**src/rtl/line_sched_pkg.sv**
```systemverilog
// Shared definitions for the line readout scheduler.
//   state_e    : sweep sequencing states
//   FIFO_DEPTH : depth of the tagged pixel FIFO
//   PIX_W      : pixel width
//   IDLE_LINE  : line selector value while idle (all ones, sliced to width by users)
package line_sched_pkg;

    typedef enum logic [2:0] {
        StIdle,
        StWaitLine,
        StStream,
        StRelease,
        StAdvance
    } state_e;

    localparam int unsigned FIFO_DEPTH = 4;
    localparam int unsigned PIX_W      = 10;
    localparam logic [31:0] IDLE_LINE  = 32'hFFFF_FFFF;

endpackage

```
**src/rtl/pixel_tag_fifo.sv**
```systemverilog
// 4-entry synchronous FIFO of {line, col, last, data} pixel records.
//   clk, rst_n          : clock, async active-low reset (clears storage and pointers)
//   flush               : synchronous empty, priority over push/pop
//   push, push_*        : write a record (accepted when not full, or when popping)
//   pop                 : retire the head record (ignored when empty)
//   head_*              : head record, read straight from storage registers
//   full, empty, count  : occupancy status
module pixel_tag_fifo
    import line_sched_pkg::*;
#(
    parameter int unsigned LINE_W = 9,
    parameter int unsigned COL_W  = 10,
    localparam int unsigned PTR_W = $clog2(FIFO_DEPTH),
    localparam int unsigned CNT_W = PTR_W + 1
) (
    input  logic              clk,
    input  logic              rst_n,
    input  logic              flush,
    input  logic              push,
    input  logic [LINE_W-1:0] push_line,
    input  logic [COL_W-1:0]  push_col,
    input  logic              push_last,
    input  logic [PIX_W-1:0]  push_data,
    input  logic              pop,
    output logic [LINE_W-1:0] head_line,
    output logic [COL_W-1:0]  head_col,
    output logic              head_last,
    output logic [PIX_W-1:0]  head_data,
    output logic              full,
    output logic              empty,
    output logic [CNT_W-1:0]  count
);

    localparam int unsigned ENTRY_W = LINE_W + COL_W + 1 + PIX_W;
    localparam logic [PTR_W-1:0] PTR_ONE = PTR_W'(1);
    localparam logic [CNT_W-1:0] CNT_ONE = CNT_W'(1);
    localparam logic [CNT_W-1:0] CNT_FULL = CNT_W'(FIFO_DEPTH);

    logic [ENTRY_W-1:0] mem_q [FIFO_DEPTH];
    logic [PTR_W-1:0]   wr_ptr_q;
    logic [PTR_W-1:0]   rd_ptr_q;
    logic [CNT_W-1:0]   count_q;
    logic               do_push;
    logic               do_pop;

    assign empty   = (count_q == '0);
    assign full    = (count_q == CNT_FULL);
    assign count   = count_q;
    assign do_pop  = pop && !empty;
    // A push into a full FIFO is fine when the head leaves in the same cycle.
    assign do_push = push && (!full || do_pop);

    assign {head_line, head_col, head_last, head_data} = mem_q[rd_ptr_q];

    always_ff @(posedge clk or negedge rst_n) begin
        if (!rst_n) begin
            mem_q    <= '{default: '0};
            wr_ptr_q <= '0;
            rd_ptr_q <= '0;
            count_q  <= '0;
        end else if (flush) begin
            wr_ptr_q <= '0;
            rd_ptr_q <= '0;
            count_q  <= '0;
        end else begin
            if (do_push) begin
                mem_q[wr_ptr_q] <= {push_line, push_col, push_last, push_data};
                wr_ptr_q        <= wr_ptr_q + PTR_ONE;
            end
            if (do_pop) begin
                rd_ptr_q <= rd_ptr_q + PTR_ONE;
            end
            case ({do_push, do_pop})
                2'b10:   count_q <= count_q + CNT_ONE;
                2'b01:   count_q <= count_q - CNT_ONE;
                default: count_q <= count_q;
            endcase
        end
    end

endmodule

```
**src/rtl/line_readout_scheduler.sv**
```systemverilog
// Sweeps lines first..last by step through the line buffer: selects a line, waits for
// the buffer's whole-line-ready flag, reads every column out into a tagged pixel stream,
// releases the buffer and advances.
//   clk, rst_n                    : clock, async active-low reset
//   start, abort                  : sweep request (IDLE only) / level abort
//   line_first/last/step          : sweep config, latched at start (step 0 acts as 1)
//   lb_interesting_line, lb_ready : buffer line selector / whole-line-ready flag
//   lb_read_address, lb_data      : buffer read port, data one cycle after address
//   lb_reset_ready                : one-cycle buffer release pulse
//   out_valid/ready/data/col/line/last : pixel stream
//   busy, done                    : activity flag / end-of-sweep pulse
module line_readout_scheduler
    import line_sched_pkg::*;
#(
    parameter int unsigned LINES   = 480,
    parameter int unsigned COLUMNS = 752,
    localparam int unsigned LINE_W = $clog2(LINES),
    localparam int unsigned COL_W  = $clog2(COLUMNS)
) (
    input  logic              clk,
    input  logic              rst_n,
    input  logic              start,
    input  logic              abort,
    input  logic [LINE_W-1:0] line_first,
    input  logic [LINE_W-1:0] line_last,
    input  logic [LINE_W-1:0] line_step,
    output logic [LINE_W-1:0] lb_interesting_line,
    input  logic              lb_ready,
    output logic [COL_W-1:0]  lb_read_address,
    input  logic [PIX_W-1:0]  lb_data,
    output logic              lb_reset_ready,
    output logic              out_valid,
    input  logic              out_ready,
    output logic [PIX_W-1:0]  out_data,
    output logic [COL_W-1:0]  out_col,
    output logic [LINE_W-1:0] out_line,
    output logic              out_last,
    output logic              busy,
    output logic              done
);

    localparam int unsigned CNT_W = $clog2(FIFO_DEPTH) + 1;
    localparam int unsigned COL_LAST_I = COLUMNS - 1;
    localparam logic [COL_W:0]    COL_END  = COLUMNS[COL_W:0];
    localparam logic [COL_W-1:0]  COL_LAST = COL_LAST_I[COL_W-1:0];
    localparam logic [COL_W:0]    ISS_ONE  = (COL_W + 1)'(1);
    localparam logic [LINE_W-1:0] LINE_ONE = LINE_W'(1);
    localparam logic [LINE_W-1:0] SEL_IDLE = IDLE_LINE[LINE_W-1:0];
    localparam logic [CNT_W:0]    PEND_MAX = FIFO_DEPTH[CNT_W:0];

    state_e state_q, state_d;

    logic [LINE_W-1:0] cur_q, cur_d, last_q, last_d, step_q, step_d, sel_q, sel_d;
    logic [COL_W:0]    issue_cnt_q, issue_cnt_d;
    logic              inflight_q, inflight_d;
    logic [COL_W-1:0]  inflight_col_q, inflight_col_d;
    logic              rr_q, rr_d, done_q, done_d, busy_q, busy_d;

    logic              issue, push, pop, flush;
    logic [LINE_W-1:0] step_eff;
    logic [LINE_W:0]   next_line;
    logic              next_past_end;
    logic [CNT_W:0]    pending;
    logic              fifo_full, fifo_empty, head_last;
    logic [CNT_W-1:0]  fifo_count;

    // Extra top bit keeps current + step from wrapping back into range.
    assign step_eff      = (step_q == '0) ? LINE_ONE : step_q;
    assign next_line     = {1'b0, cur_q} + {1'b0, step_eff};
    assign next_past_end = next_line > {1'b0, last_q};

    // Reads in flight plus stored pixels bound the FIFO, so a return always has a slot.
    assign pending = {1'b0, fifo_count} + {{CNT_W{1'b0}}, inflight_q};
    assign pop     = !fifo_empty && out_ready;

    always_ff @(posedge clk or negedge rst_n) begin
        if (!rst_n) begin
            state_q <= StIdle;
        end else begin
            state_q <= state_d;
        end
    end

    always_comb begin
        state_d = state_q;
        unique case (state_q)
            StIdle: begin
                if (start && !(line_first > line_last)) state_d = StWaitLine;
            end
            StWaitLine: begin
                if (abort)         state_d = StIdle;
                else if (lb_ready) state_d = StStream;
            end
            StStream: begin
                if (abort)                 state_d = StIdle;
                else if (pop && head_last) state_d = StRelease;
            end
            StRelease: begin
                state_d = abort ? StIdle : StAdvance;
            end
            StAdvance: begin
                if (abort || next_past_end) state_d = StIdle;
                else                        state_d = StWaitLine;
            end
            default: state_d = StIdle;
        endcase
    end

    always_comb begin
        cur_d          = cur_q;
        last_d         = last_q;
        step_d         = step_q;
        issue_cnt_d    = issue_cnt_q;
        done_d         = 1'b0;
        rr_d           = 1'b0;
        flush          = abort && (state_q != StIdle);
        issue          = (state_q == StStream) && !abort && (issue_cnt_q < COL_END)
                         && (pending < PEND_MAX);
        push           = inflight_q && (state_q == StStream) && !abort && (!fifo_full || pop);
        inflight_d     = issue;
        inflight_col_d = issue_cnt_q[COL_W-1:0];

        if (state_q == StIdle && start) begin
            cur_d  = line_first;
            last_d = line_last;
            step_d = line_step;
            done_d = line_first > line_last;
        end
        if (state_q == StAdvance && !abort) begin
            if (next_past_end) done_d = 1'b1;
            else               cur_d  = next_line[LINE_W-1:0];
        end

        if (state_q == StWaitLine) issue_cnt_d = '0;
        else if (issue)            issue_cnt_d = issue_cnt_q + ISS_ONE;

        // Release whenever the buffer has been claimed, including on abort.
        if (abort) begin
            rr_d = (state_q == StStream) || (state_q == StWaitLine && lb_ready);
        end else begin
            rr_d = (state_q == StStream) && (state_d == StRelease);
        end

        busy_d = (state_d != StIdle);

        case (state_d)
            StIdle:     sel_d = SEL_IDLE;
            StWaitLine: sel_d = cur_d;
            // Present the next line as soon as the release pulse is done.
            StAdvance:  sel_d = next_past_end ? SEL_IDLE : next_line[LINE_W-1:0];
            default:    sel_d = sel_q;
        endcase
    end

    always_ff @(posedge clk or negedge rst_n) begin
        if (!rst_n) begin
            cur_q          <= '0;
            last_q         <= '0;
            step_q         <= '0;
            issue_cnt_q    <= '0;
            inflight_q     <= 1'b0;
            inflight_col_q <= '0;
            sel_q          <= SEL_IDLE;
            rr_q           <= 1'b0;
            done_q         <= 1'b0;
            busy_q         <= 1'b0;
        end else begin
            cur_q          <= cur_d;
            last_q         <= last_d;
            step_q         <= step_d;
            issue_cnt_q    <= issue_cnt_d;
            inflight_q     <= inflight_d;
            inflight_col_q <= inflight_col_d;
            sel_q          <= sel_d;
            rr_q           <= rr_d;
            done_q         <= done_d;
            busy_q         <= busy_d;
        end
    end

    pixel_tag_fifo #(
        .LINE_W (LINE_W),
        .COL_W  (COL_W)
    ) u_fifo (
        .clk       (clk),
        .rst_n     (rst_n),
        .flush     (flush),
        .push      (push),
        .push_line (cur_q),
        .push_col  (inflight_col_q),
        .push_last (inflight_col_q == COL_LAST),
        .push_data (lb_data),
        .pop       (pop),
        .head_line (out_line),
        .head_col  (out_col),
        .head_last (head_last),
        .head_data (out_data),
        .full      (fifo_full),
        .empty     (fifo_empty),
        .count     (fifo_count)
    );

    assign out_valid           = !fifo_empty;
    assign out_last            = head_last;
    assign lb_interesting_line = sel_q;
    assign lb_read_address     = issue_cnt_q[COL_W-1:0];
    assign lb_reset_ready      = rr_q;
    assign done                = done_q;
    assign busy                = busy_q;

endmodule

```
**config.mk**
```make
export PLATFORM = asap7
export DESIGN_NAME = line_readout_scheduler
export DESIGN_NICKNAME = d
export VERILOG_FILES = /design/src/rtl/line_sched_pkg.sv /design/src/rtl/pixel_tag_fifo.sv /design/src/rtl/line_readout_scheduler.sv
export SDC_FILE = /design/constraint.sdc
export NUM_CORES = 1
export LEC_CHECK = 0
export ABC_AREA = 1
export BUFFER_PORTS_ARGS = -buffer_cell BUFx2_ASAP7_75t_R
export CORE_UTILIZATION = 61
export CORNER = BC
export CTS_CLUSTER_DIAMETER = 8
export DETAILED_ROUTE_END_ITERATION = 10
export PLACE_DENSITY = 0.88
export SLEW_MARGIN = 20
export SYNTH_ARGS = -nofsm -noshare
export SYNTH_HDL_FRONTEND = slang
export SYNTH_SLANG_ARGS = --single-unit
export TNS_END_PERCENT = 1
```
**constraint.sdc**
```tcl
# times in ps, capacitances in fF
create_clock -name clk -period 490 [get_ports clk]
set_input_delay 24.5 -clock clk [delete_from_list [all_inputs] [get_ports clk]]
set_output_delay 24.5 -clock clk [all_outputs]
set_load 5 [all_outputs]
```
**Word level (Yosys, flattened, before mapping)**

Index checks and enable logic that the tools add are counted.

- Flip-flop bits (word level): 191
- Input port bits: 43
- Output and inout port bits: 53
- Logic and storage cells: 115

- $add $sub $neg: 7
- $lt $le $gt $ge: 7
- Equality and inequality tests: 11
- Muxes and demuxes: 32
- Bitwise gates (word level): 3
- Reductions and logical operators: 37

Operator list:

| kind | count |
|---|---|
| bitwise mux 120 bit | 1 |
| two-way mux 30 bit | 3 |
| binary-select mux 30 bit (select 2 bit) | 1 |
| demux 30 bit (select 2 bit) | 1 |
| two-way mux 9 bit | 5 |
| case mux 9 bit (3 select lines) | 1 |
| two-way mux 11 bit | 2 |
| two-way mux 3 bit | 7 |
| logical AND 1 bit | 17 |
| case mux 3 bit (5 select lines) | 1 |
| nonzero test 3 bit | 4 |
| adder 11 x 1 -> 11 bit (second input constant) | 1 |
| < comparator 11 x 10 -> 1 bit (second input constant) | 1 |
| adder 9 x 9 -> 10 bit | 1 |
| == test 10 bit (second input constant) | 1 |
| greater-than comparator 10 x 9 -> 1 bit | 1 |
| == test 3 x 2 -> 1 bit (second input constant) | 3 |
| == test 3 bit (second input constant) | 3 |
| greater-than comparator 9 bit | 1 |
| zero test 3 bit | 3 |
| zero test 9 bit | 1 |
| two-way mux 2 bit | 4 |
| == test 3 x 1 -> 1 bit (second input constant) | 2 |
| greater-or-equal comparator 3 bit (second input constant) | 2 |
| 16 further kinds | 30 |

**Depth between registers and ports, before layout**

Gate-level depths: netlist of the first run.

- Word-level depth: 11
- Mapped depth: 23
- Gate-level depth less buffers: 23

**By module**

From an unflattened synthesis of the first run, not the netlist that was laid out.

- Cell total of the unflattened synthesis: 1,279
- Area total of the unflattened synthesis: 169.974 um^2

By module, submodules not included:

| module | instances | cells each | area each (um^2) | sequential area each (um^2) |
|---|---|---|---|---|
| pixel_tag_fifo | 1 | 744 | 102.745 | 48.143 |
| line_readout_scheduler | 1 | 535 | 67.228 | 24.261 |

**Worst setup path before layout of the first run**

No wires, ideal clock.

- Kind: register to register
- From: register step_q[4]
- To: register sel_q[0] (netlist: lb_interesting_line[0])
- Setup time: 15.0 ps
- Arrival: 371.8 ps
- Required time: 475.0 ps
- Path slack: 103.2 ps
- Stages on the path, launching flop included: 24
- Path buffers: 1
- Clock period less this slack: 386.8 ps
- Path through: DFFASRHQNx1 > NAND2x1 > NOR2x1 > NAND2x1 > AOI21x1 > INVx1 > FAx1 > NAND2x1 > AOI21x1 > INVx1 > OAI21x1 > XOR2x2 > INVx1 > NAND2x1 > NAND2x1 > NOR2x1 > NAND2x1 > INVx2 > NAND3x1 > AOI21x1 > OAI21x1 > BUFx6f > OAI21x1 > AOI21x1

- Longest elaborated chain between the ends: 9

RTL lines:

| item | line | RTL |
|---|---|---|
| from (decl) | line_readout_scheduler.sv:53 | `logic [LINE_W-1:0] cur_q, cur_d, last_q, last_d, step_q, step_d, sel_q, sel_d;` |
| from (signal assigned) | line_readout_scheduler.sv:170 | `step_q <= step_d;` |
| zero test 9 bit | line_readout_scheduler.sv:68 | `assign step_eff = (step_q == '0) ? LINE_ONE : step_q;` |
| two-way mux 9 bit (*) | line_readout_scheduler.sv:68 |  |
| adder 9 x 9 -> 10 bit (*) | line_readout_scheduler.sv:69 | `assign next_line = {1'b0, cur_q} + {1'b0, step_eff};` |
| greater-than comparator 10 x 9 -> 1 bit (*) | line_readout_scheduler.sv:70 | `assign next_past_end = next_line > {1'b0, last_q};` |
| logical OR 1 bit (*) | line_readout_scheduler.sv:102 | `if (abort \|\| next_past_end) state_d = StIdle;` |
| two-way mux 1 bit (*) | line_readout_scheduler.sv:102 |  |
| case mux 3 bit (5 select lines) (*) | line_readout_scheduler.sv:86 | `unique case (state_q)` |
| named net state_d[0] | line_readout_scheduler.sv:51 | `state_e state_q, state_d;` |
| == test 3 bit (tied with other cells) | line_readout_scheduler.sv:146 | `case (state_d)` |
| case mux 9 bit (3 select lines) / nonzero test 3 bit (equally long branches) | - |  |
| to (signal assigned) | line_readout_scheduler.sv:174 | `sel_q <= sel_d;` |
| to (decl) | line_readout_scheduler.sv:53 |  |

Mark *: on every way through the listed nets, which the timed path passes. The rest lies on a longest branch.
A chain may end at the register's enable or synchronous reset.

**Worst setup path in the final report of the first run**

- From: register step_q[4]
- To: register sel_q[8] (netlist: lb_interesting_line[8])

- Longest elaborated chain between the ends: 9

RTL lines:

| item | line |
|---|---|
| zero test 9 bit | line_readout_scheduler.sv:68 |
| two-way mux 9 bit (*) | line_readout_scheduler.sv:68 |
| adder 9 x 9 -> 10 bit (*) | line_readout_scheduler.sv:69 |
| greater-than comparator 10 x 9 -> 1 bit | line_readout_scheduler.sv:70 |
| logical OR 1 bit | line_readout_scheduler.sv:102 |
| two-way mux 1 bit | line_readout_scheduler.sv:102 |
| case mux 3 bit (5 select lines) | line_readout_scheduler.sv:86 |
| == test 3 bit (tied with other cells) | line_readout_scheduler.sv:146 |
| case mux 9 bit (3 select lines) / nonzero test 3 bit (equally long branches) | - |

Every way passes the cells marked *; elsewhere a longest branch is shown, timed or not.

==> impl_metrics.ini, run 1 <==
[floorplan]
num_io_pins = 96
die_area_um2 = 318
die_w_um = 17.8
rows = 58
core-area_um2 = 247
die_y_um = 17.8
start_util_pct = 61.9

[timing]
period_minus_slack_ps = 443
timing.fmax_ghz = 2.26
fin_crit_sh_pct = 90.4
skew_ps = 4.90
final.setup.tns_ps = 0
hold_violations = 0
whs_ps = 2.62
fin_ws_ps = 46.9
worstMarginPinSlew_ps = 238
slew-limit-headroom_pct = 25.7
rsz0062_at_grt = false
slew_violations = 0
setup_violations = 0

[layout]
antenna-diode-count = 0
final-seq-area_um2 = 72.4
drive_gt1_share_pct = 20.8
area_growth_syn_to_layout_pct = 18.0
fin_area_um2 = 180
layout_commonest_cell = AO21x1
nets = 1495
n_fill_cell = 1157
final_cell_mix = AO21x1 (292), DFFASRHQNx1 (191), TIEHIx1 (191), BUFx2 (188), NOR2x1 (167)
multi_input_area_um2 = 69.6

[setup_path]
cp-end-kind = flop
cp_data_arrival_time_ps = 491
cp_max_fo = 27
critPathLaunchType = flop
required_ps = 538
crit_type = reg -> reg

[routing]
drc = 0
drt-m2-wl_um = 978
wl_mm = 3.10
vias_per_cell = 7.03
wl_m4_um = 412
wl_m3_mm = 1.63
vias = 11100
drt-pass1-iter-count = 4
drt_iter0_drc = 241
wl_per_cell_um = 1.96
ant_nets = 0
top_layer = M5

[global_route]
grt_max_degree = 108
grt-ovfl-total = 0
track_usage_pct = 11.7
grt_pass1_vias = 10000
grt_pass1_wl_mm = 4.93

[synthesis]
ys_types = 38
synth-warning-count = 1
ys_seq_area_share_pct = 47.4
synth_area_um2 = 153
syn_avg_cell_area_um2 = 0.137
synth_area_leaders = DFFASRHQNx1 (47%), AO21x1 (17%), NOR2x1 (9.6%), NAND2x1 (3.7%), BUFx2 (3.4%)
synthCells = 1117
synth_seq_cells = 191
synth_area_leader_cell = DFFASRHQNx1
yosysTopAreaCellShare_pct = 47.4

[run_status]
outcome = finished clean

[cts]
clkTransAtPathRegs_ps = 15
cts_sinks = 191
htree_levels = 4
cts_tree = done
cts_buffer_depth = 2
cts_buffers = 17
cts_root_buffer = BUFx4
clock_latency_ps = 65
ctsResizeCount = 0
cts_setup_buffers = 0

[pwr]
power-per-cell-area_nw_per_um2 = 12600
p_leak_nw = 91.8
peakVddDrop_uv = 5280

[worst_hold_path]
hold_path.class = in -> reg

[placement]
routabilityCongestion = 0.572
io_buffers = 95
dp_hpwl_mm = 1.97
placed_cell_area_um2 = 167
place_ws_ps = 59.0

[run]
maxCapViolations = 0
[flip-flops by register name, summed over array words and instances, names as in the netlist, 9 cells and up]
name,cells
u_fifo.mem_q,120
cur_q,9
issue_cnt_q,11
step_q,9
inflight_col_q,10
last_q,9
lb_interesting_line,9
[per-stage QoR]
stage | power, mW | utilization (%) | cells
5_1_grt | 2.34 | 73.0 | 1580
3_3_place_gp | 1.78 | 67.5 | 1452
2_1_floorplan | 1.61 | - | 1307
3_5_place_dp | 1.79 | 67.5 | 1452
6_report | 2.28 | 73.0 | 1580
4_1_cts | 2.27 | 72.5 | 1569
[routing by layer]
metal | GRT usage (%) | vias to the layer above
M6 | 0 | 0
M5 | 2.59 | 0
M2 | 27.8 | 5996
M1 | - | 4129
M4 | 2.21 | 86
M3 | 24.6 | 901
M7 | 0 | -
[Yosys cell counts, drive strengths merged]
cell and count:
AOI22 1, MAJ 5, NAND3 1, DFFASRHQN 191, OA211 2, OA21 23
XNOR2 4, OR4 1, OR3 2, TIEHI 1, NOR2 167, INV 117
BUF 75, AND3 52, NAND2 66, XOR2 13, AND2 15, AO22 3
OA22 2, AND5 2, AO21 292, FA 1, OAI21 21, AOI21 41
OR2 2, AND4 1, AO32 2, AOI211 2, OAI22 1, NOR3 11
[final timing paths]
check	slack, ps	cells past startpoint	endpoint	startpoint
setup / recovery	47	24	lb_interesting_line[8]	step_q[4]
hold / removal	3	4	cur_q[0]	line_first[0]
setup reg to reg	47	24	lb_interesting_line[8]	step_q[4]
hold reg to reg	37	1	inflight_col_q[7]	issue_cnt_q[7]
max in group asynchronous	347	7	u_fifo.mem_q[13]	rst_n
min in group asynchronous	4	5	u_fifo.mem_q[4]	rst_n
[repair_timing]
| item | CTS | global route |
|---|---|---|
| hold buffers | 85 | 9 |
| endpoints found under the hold margin | 65 | 53 |
| setup endpoints to repair | 0 | 0 |
[report_power, final]
part / total [mW] / internal [mW] / switching, mW
logic: 1.20 / 0.481 / 0.717
clock network: 0.471 / 0.225 / 0.246
registers: 0.611 / 0.560 / 0.0507
[worst max-delay path, cell delays in order (launching register included)]
cell         delay [ps]
DFFASRHQNx1          57
NAND2x1              19
NOR2x1               16
NAND2x1              14
AOI21x1              10
INVx1                12
FAx1                 21
NAND2x1              18
AOI21x1              14
INVx1                11
OAI21x1               8
XOR2x2               24
INVx1                11
NAND2x1               9
NAND2x1              11
NOR2x1               12
NAND2x1              16
INVx2                10
NAND3x1              12
AOI21x1              11
BUFx6f               23
OAI21x1              20
BUFx3                33
OAI21x1              14
AOI21x1               9
[cell type report]
cell class / instances / share of cell area [%]
Timing Repair Buffer: 200 / 8.48
Tap cell: 116 / 1.88
Inverter: 117 / 2.88
Tie cell: 191 / 4.63
Sequential cell: 191 / 40.2
Clock inverter: 14 / 1.42
Multi-Input combinational cell: 733 / 38.6
Clock buffer: 18 / 1.96
[cell families (layout without fill, tap and decap cells)]
logic type	after synthesis	in the layout	synth area share, %
AOI/OAI and AO/OA	390	390	24.2
and+or+nand+nor	320	320	19.0
buffers and inverters	192	349	7.08
DFF	191	191	47.4
xor gates and xnor gates	17	17	1.80
adders and majority gates	6	6	0.563
other	1	191	0.0286
(Power assumes the default switching activity.)
==> inputs of run 2 (changes only) <==
--- a/config.mk
+++ b/config.mk
@@ -11,7 +11,7 @@
 export CORNER = BC
 export CTS_CLUSTER_DIAMETER = 8
 export DETAILED_ROUTE_END_ITERATION = 10
-export PLACE_DENSITY = 0.88
+export PLACE_DENSITY = 0.83
 export SLEW_MARGIN = 20
 export SYNTH_ARGS = -nofsm -noshare
 export SYNTH_HDL_FRONTEND = slang
==> impl_metrics.ini, run 2 (synthesized netlist as in run 1, its figures left out) <==
[pwr]
p_int_mw = 1.26
pwr-share-clk_pct = 20.6
p_leak_nw = 91.2
peakVddDrop_uv = 4560
p_comb_share_pct = 52.5
power-per-cell-area_nw_per_um2 = 12700
p_switching_mw = 1.02
switching_share_pct = 44.6
power_frac_seq_pct = 26.9

[layout]
nets = 1492
layout_commonest_cell = AO21x1
area_growth_syn_to_layout_pct = 17.7
fin_area_um2 = 180
final-seq-area_um2 = 72.4
drive_gt1_share_pct = 20.6
antenna-diode-count = 0
reg.largest.list = u_fifo.mem_q x120, issue_cnt_q x11, inflight_col_q x10
n_fill_cell = 1195
top_register = u_fifo.mem_q
largest_reg_flops = 120
final_cell_mix = AO21x1 (292), DFFASRHQNx1 (191), TIEHIx1 (191), BUFx2 (186), NOR2x1 (167)
multi_input_area_um2 = 69.6

[timing]
setup_violations = 0
hold_violations = 0
rsz0062_at_grt = false
timing.fmax_ghz = 2.32
worstMarginPinSlew_ps = 235
fin_ws_ps = 58.3
period_minus_slack_ps = 432
skew_ps = 7.83
final.setup.tns_ps = 0
fin_crit_sh_pct = 88.1
slew-limit-headroom_pct = 26.6
slew_violations = 0

[setup_path]
critPathLaunchType = flop
crit_type = reg -> reg
cp_data_arrival_time_ps = 480
cp-end-kind = flop
cp_max_fo = 12
required_ps = 538

[cts]
clkTransAtPathRegs_ps = 15
cts_buffers = 17
cts_tree = done
cts_sinks = 191
cts_root_buffer = BUFx4
clock_latency_ps = 66
cts_setup_buffers = 0
cts_buffer_depth = 2
htree_levels = 4
ctsResizeCount = 0

[routing]
vias_per_cell = 7.04
drt_iter0_drc = 308
ant_nets = 0
vias = 11100
wl_mm = 3.10
drt-m2-wl_mm = 1.02
wl_per_cell_um = 1.97
wl_m4_um = 433
drc = 0
wl_m3_mm = 1.60
drt-pass1-iter-count = 4

[floorplan]
die_y_um = 17.8
die_w_um = 17.8
die_area_um2 = 318
start_util_pct = 61.9
core-area_um2 = 247
rows = 58
num_io_pins = 96

[global_route]
grt_max_degree = 96
grt_pass1_vias = 10300
track_usage_pct = 12.0
grt-ovfl-total = 0
grt_pass1_wl_mm = 5.05

[placement]
place_ws_ps = 72.3
io_buffers = 95
routabilityCongestion = 0.565
dp_hpwl_mm = 2.02
placed_cell_area_um2 = 167

[worst_hold_path]
hold_path.class = in -> reg

[run_status]
outcome = finished clean

[run]
maxCapViolations = 0
-- run 2: cell types whose count changed in the layout (fill, tap and decap cells not counted), sizes merged --
cell / delta
INV: -1
BUF: -3
CKINVDC: +1
-- run 2: what timing repair did --
action / CTS / global route
endpoints found under the setup margin: 0 / 0
hold buffers: 90 / 1
hold endpoints to repair: 99 / 1
-- run 2: metrics by stage --
stage                     cells  util (%)  power (mW)  hold WS, ps
final                      1577      72.8        2.28         1.89
after global routing       1577      72.8        2.34        0.451
after CTS                  1576      72.8        2.27        0.666
after detailed placement   1454      67.6        1.79         36.4
after global placement     1454      67.6        1.78         36.4
after floorplan            1307         -        1.61        -1.29
-- run 2: power by group through the flow --
stage	Clock, mW	Combinational, mW	Sequential [mW]
6_report	0.468	1.20	0.612
5_1_grt	0.486	1.24	0.614
4_1_cts	0.467	1.19	0.611
3_5_place_dp	0	1.17	0.623
3_3_place_gp	0	1.16	0.622
2_1_floorplan	0	0.998	0.615
-- run 2: path summary, 6_finish.rpt --
path | slack (ps) | from | endpoint | depth (start not counted)
setup / recovery | 58 | step_q[4] | cur_q[8] | 23
hold / removal | 2 | line_first[0] | cur_q[0] | 4
setup reg to reg | 58 | step_q[4] | cur_q[8] | 23
hold reg to reg | 36 | issue_cnt_q[7] | inflight_col_q[7] | 1
max in group asynchronous | 393 | rst_n | inflight_col_q[9] | 5
min in group asynchronous | 3 | rst_n | lb_interesting_line[5] | 4
-- run 2: layout make-up --
type | count | share of cell area (%)
multi-input combinational | 733 | 38.7
inverter | 117 | 2.89
tap | 116 | 1.88
tie | 191 | 4.65
timing repair buffer | 197 | 8.16
sequential | 191 | 40.3
clock inverter | 14 | 1.56
clock buffer | 18 | 1.91
-- run 2: per-layer routing --
metal | share of wire, % | vias to the layer above | track usage [%]
M1 | - | 4121 | -
M2 | 33 | 6008 | 28.5
M3 | 51 | 894 | 25.2
M4 | 14 | 79 | 3.38
M5 | 1.5 | 0 | 1.81
M6 | 0 | 0 | 0
M7 | 0 | - | 0
-- run 2: critical path, cell delays in order (launching register included) --
cell and delay [ps]:
DFFASRHQNx1 57, NAND2x1 19, NOR2x1 16, NAND2x1 14, AOI21x1 11, INVx1 13, FAx1 22, NAND2x1 19
AOI21x1 14, INVx1 10, OAI21x1 8, XOR2x2 29, INVx1 10, NAND2x1 10, NAND2x1 11, NOR2x1 11
NAND2x1 12, INVx2 11, AOI21x1 9, AOI21x1 15, BUFx3 26, INVx2 14, NAND2x1 29, AO21x1 18
==> inputs of run 3 (changes only) <==
--- a/config.mk
+++ b/config.mk
@@ -7,11 +7,11 @@
 export LEC_CHECK = 0
 export ABC_AREA = 1
 export BUFFER_PORTS_ARGS = -buffer_cell BUFx2_ASAP7_75t_R
-export CORE_UTILIZATION = 61
+export CORE_UTILIZATION = 55
 export CORNER = BC
 export CTS_CLUSTER_DIAMETER = 8
 export DETAILED_ROUTE_END_ITERATION = 10
-export PLACE_DENSITY = 0.83
+export PLACE_DENSITY = 0.76
 export SLEW_MARGIN = 20
 export SYNTH_ARGS = -nofsm -noshare
 export SYNTH_HDL_FRONTEND = slang
==> impl_metrics.ini, run 3 (synthesized netlist as in run 1, its figures left out) <==
[cts]
htree_levels = 4
cts_sinks = 191
cts_root_buffer = BUFx4
cts_buffers = 17
cts_setup_buffers = 0
cts_tree = done
clkTransAtPathRegs_ps = 15
cts_buffer_depth = 2
clock_latency_ps = 65

[placement]
io_buffers = 95
dp_hpwl_mm = 2.03
routabilityCongestion = 0.550
place_ws_ps = 75.3

[global_route]
track_usage_pct = 11.0
grt_pass1_wl_mm = 5.00
grt_max_degree = 77
grt_pass1_vias = 10200
grt-ovfl-total = 0

[setup_path]
cp_data_arrival_time_ps = 474
crit_type = reg -> reg
r2r-start = step_q[4]
required_ps = 538
startpoint = step_q[4]
slowest_stage = DFFASRHQNx1
cp-end-kind = flop
critPathLaunchType = flop
crit_chain = NAND2x1, NOR2x1, NAND2x1, AOI21x1, INVx1, FAx1, NAND2x1, AOI21x1, INVx1, OAI21x1, XOR2x2, INVx1, NAND2x1, NAND2x1, NOR2x1, NAND2x1, INVx2, AOI21x1, AOI21x1, BUFx6f, INVx2, NAND2x1, AO21x1
slowest_delay_ps = 57
cp_max_fo = 26
critical_path_buf_inv_count = 6
cpLargestDelayFamily = simple AND/OR/NAND/NOR gates
cpMostUsedCell = NAND2x1

[layout]
reg.largest.list = u_fifo.mem_q x120, issue_cnt_q x11, inflight_col_q x10
drive_gt1_share_pct = 20.9
n_fill_cell = 1473
top_register = u_fifo.mem_q
final_cell_mix = AO21x1 (292), BUFx2 (195), DFFASRHQNx1 (191), TIEHIx1 (191), NOR2x1 (167)
area_growth_syn_to_layout_pct = 17.4
layout_commonest_cell = AO21x1
nets = 1500
largest_reg_flops = 120
antenna-diode-count = 0

[routing]
ant_nets = 0
drc = 0
vias = 10900
drt-pass1-iter-count = 4
vias_per_cell = 6.86
wl_per_cell_um = 1.95
drt_iter0_drc = 299
wl_mm = 3.10

[pwr]
p_leak_nw = 91.7
peakVddDrop_uv = 4870
power-per-cell-area_nw_per_um2 = 12600

[run_status]
outcome = finished clean

[worst_hold_path]
hold_path.class = in -> reg
hp-start = line_first[2]

[timing]
rsz0062_at_grt = false
slew_violations = 0
fin_crit_sh_pct = 86.9
period_minus_slack_ps = 426
skew_ps = 5.17
timing.fmax_ghz = 2.35
worstMarginPinSlew_ps = 228
slew-limit-headroom_pct = 28.8
fin_ws_ps = 64.3
setup_violations = 0
hold_violations = 0
final.setup.tns_ps = 0

[floorplan]
num_io_pins = 96
die_area_um2 = 348
die_w_um = 18.7
rows = 61
die_y_um = 18.7
core-area_um2 = 274
start_util_pct = 55.8

[run]
maxCapViolations = 0
==> run 3: tightest hold or removal path, cell delays in order <==
cell and delay [ps]:
BUFx2 13, AND3x1 14, AO21x1 14, AO21x1 14
==> run 3: power by group <==
| group | leakage (nW) | switching, mW | internal, mW |
|---|---|---|---|
| Clock | 4.44 | 0.226 | 0.236 |
| Combinational | 63.9 | 0.711 | 0.480 |
| Sequential | 23.4 | 0.0508 | 0.561 |
| Total | 91.7 | 0.989 | 1.28 |
==> run 3: worst paths after layout <==
kind,end,slack [ps],cells after the start
max,cur_q[6],64,23
min,cur_q[2],5,4
max reg2reg,cur_q[6],64,23
min reg2reg,inflight_col_q[7],36,1
max in group asynchronous,u_fifo.mem_q[118],369,5
min in group asynchronous,last_q[7],8,4
==> run 3: through the flow <==
| step | area, um2 | hold slack [ps] | power (mW) | util, % | instances |
|---|---|---|---|---|---|
| finish | 179 | 5.06 | 2.27 | 65.5 | 1589 |
| global route | 179 | 1.91 | 2.34 | 65.5 | 1589 |
| CTS | 179 | 0.272 | 2.27 | 65.4 | 1585 |
| detailed placement | 167 | 38.5 | 1.79 | 61.0 | 1459 |
| global placement | 167 | 38.1 | 1.78 | 61.0 | 1459 |
| floorplan | 161 | -1.29 | 1.61 | - | 1307 |
==> run 3: area by class of cell <==
type	count	area, um2	share of cell area (%)
clock buffer	20	3.91	2.18
clock inverter	10	1.15	0.642
inverter	117	5.19	2.89
multi-input combinational	733	69.6	38.8
sequential	191	72.4	40.4
tap	122	3.56	1.98
tie	191	8.35	4.66
timing repair buffer	205	15.2	8.49
==> run 3: timing repair <==
item,in CTS,in global routing
gates resized for setup,0,0
endpoints found under the hold margin,116,8
hold buffers,96,4
==> run 3: layer usage <==
layer  wire (um)  track usage [%]
M2          1110             25.8
M3          1610             23.3
M4           328             2.66
M5            55             2.10
M6             0                0
M7             0                0
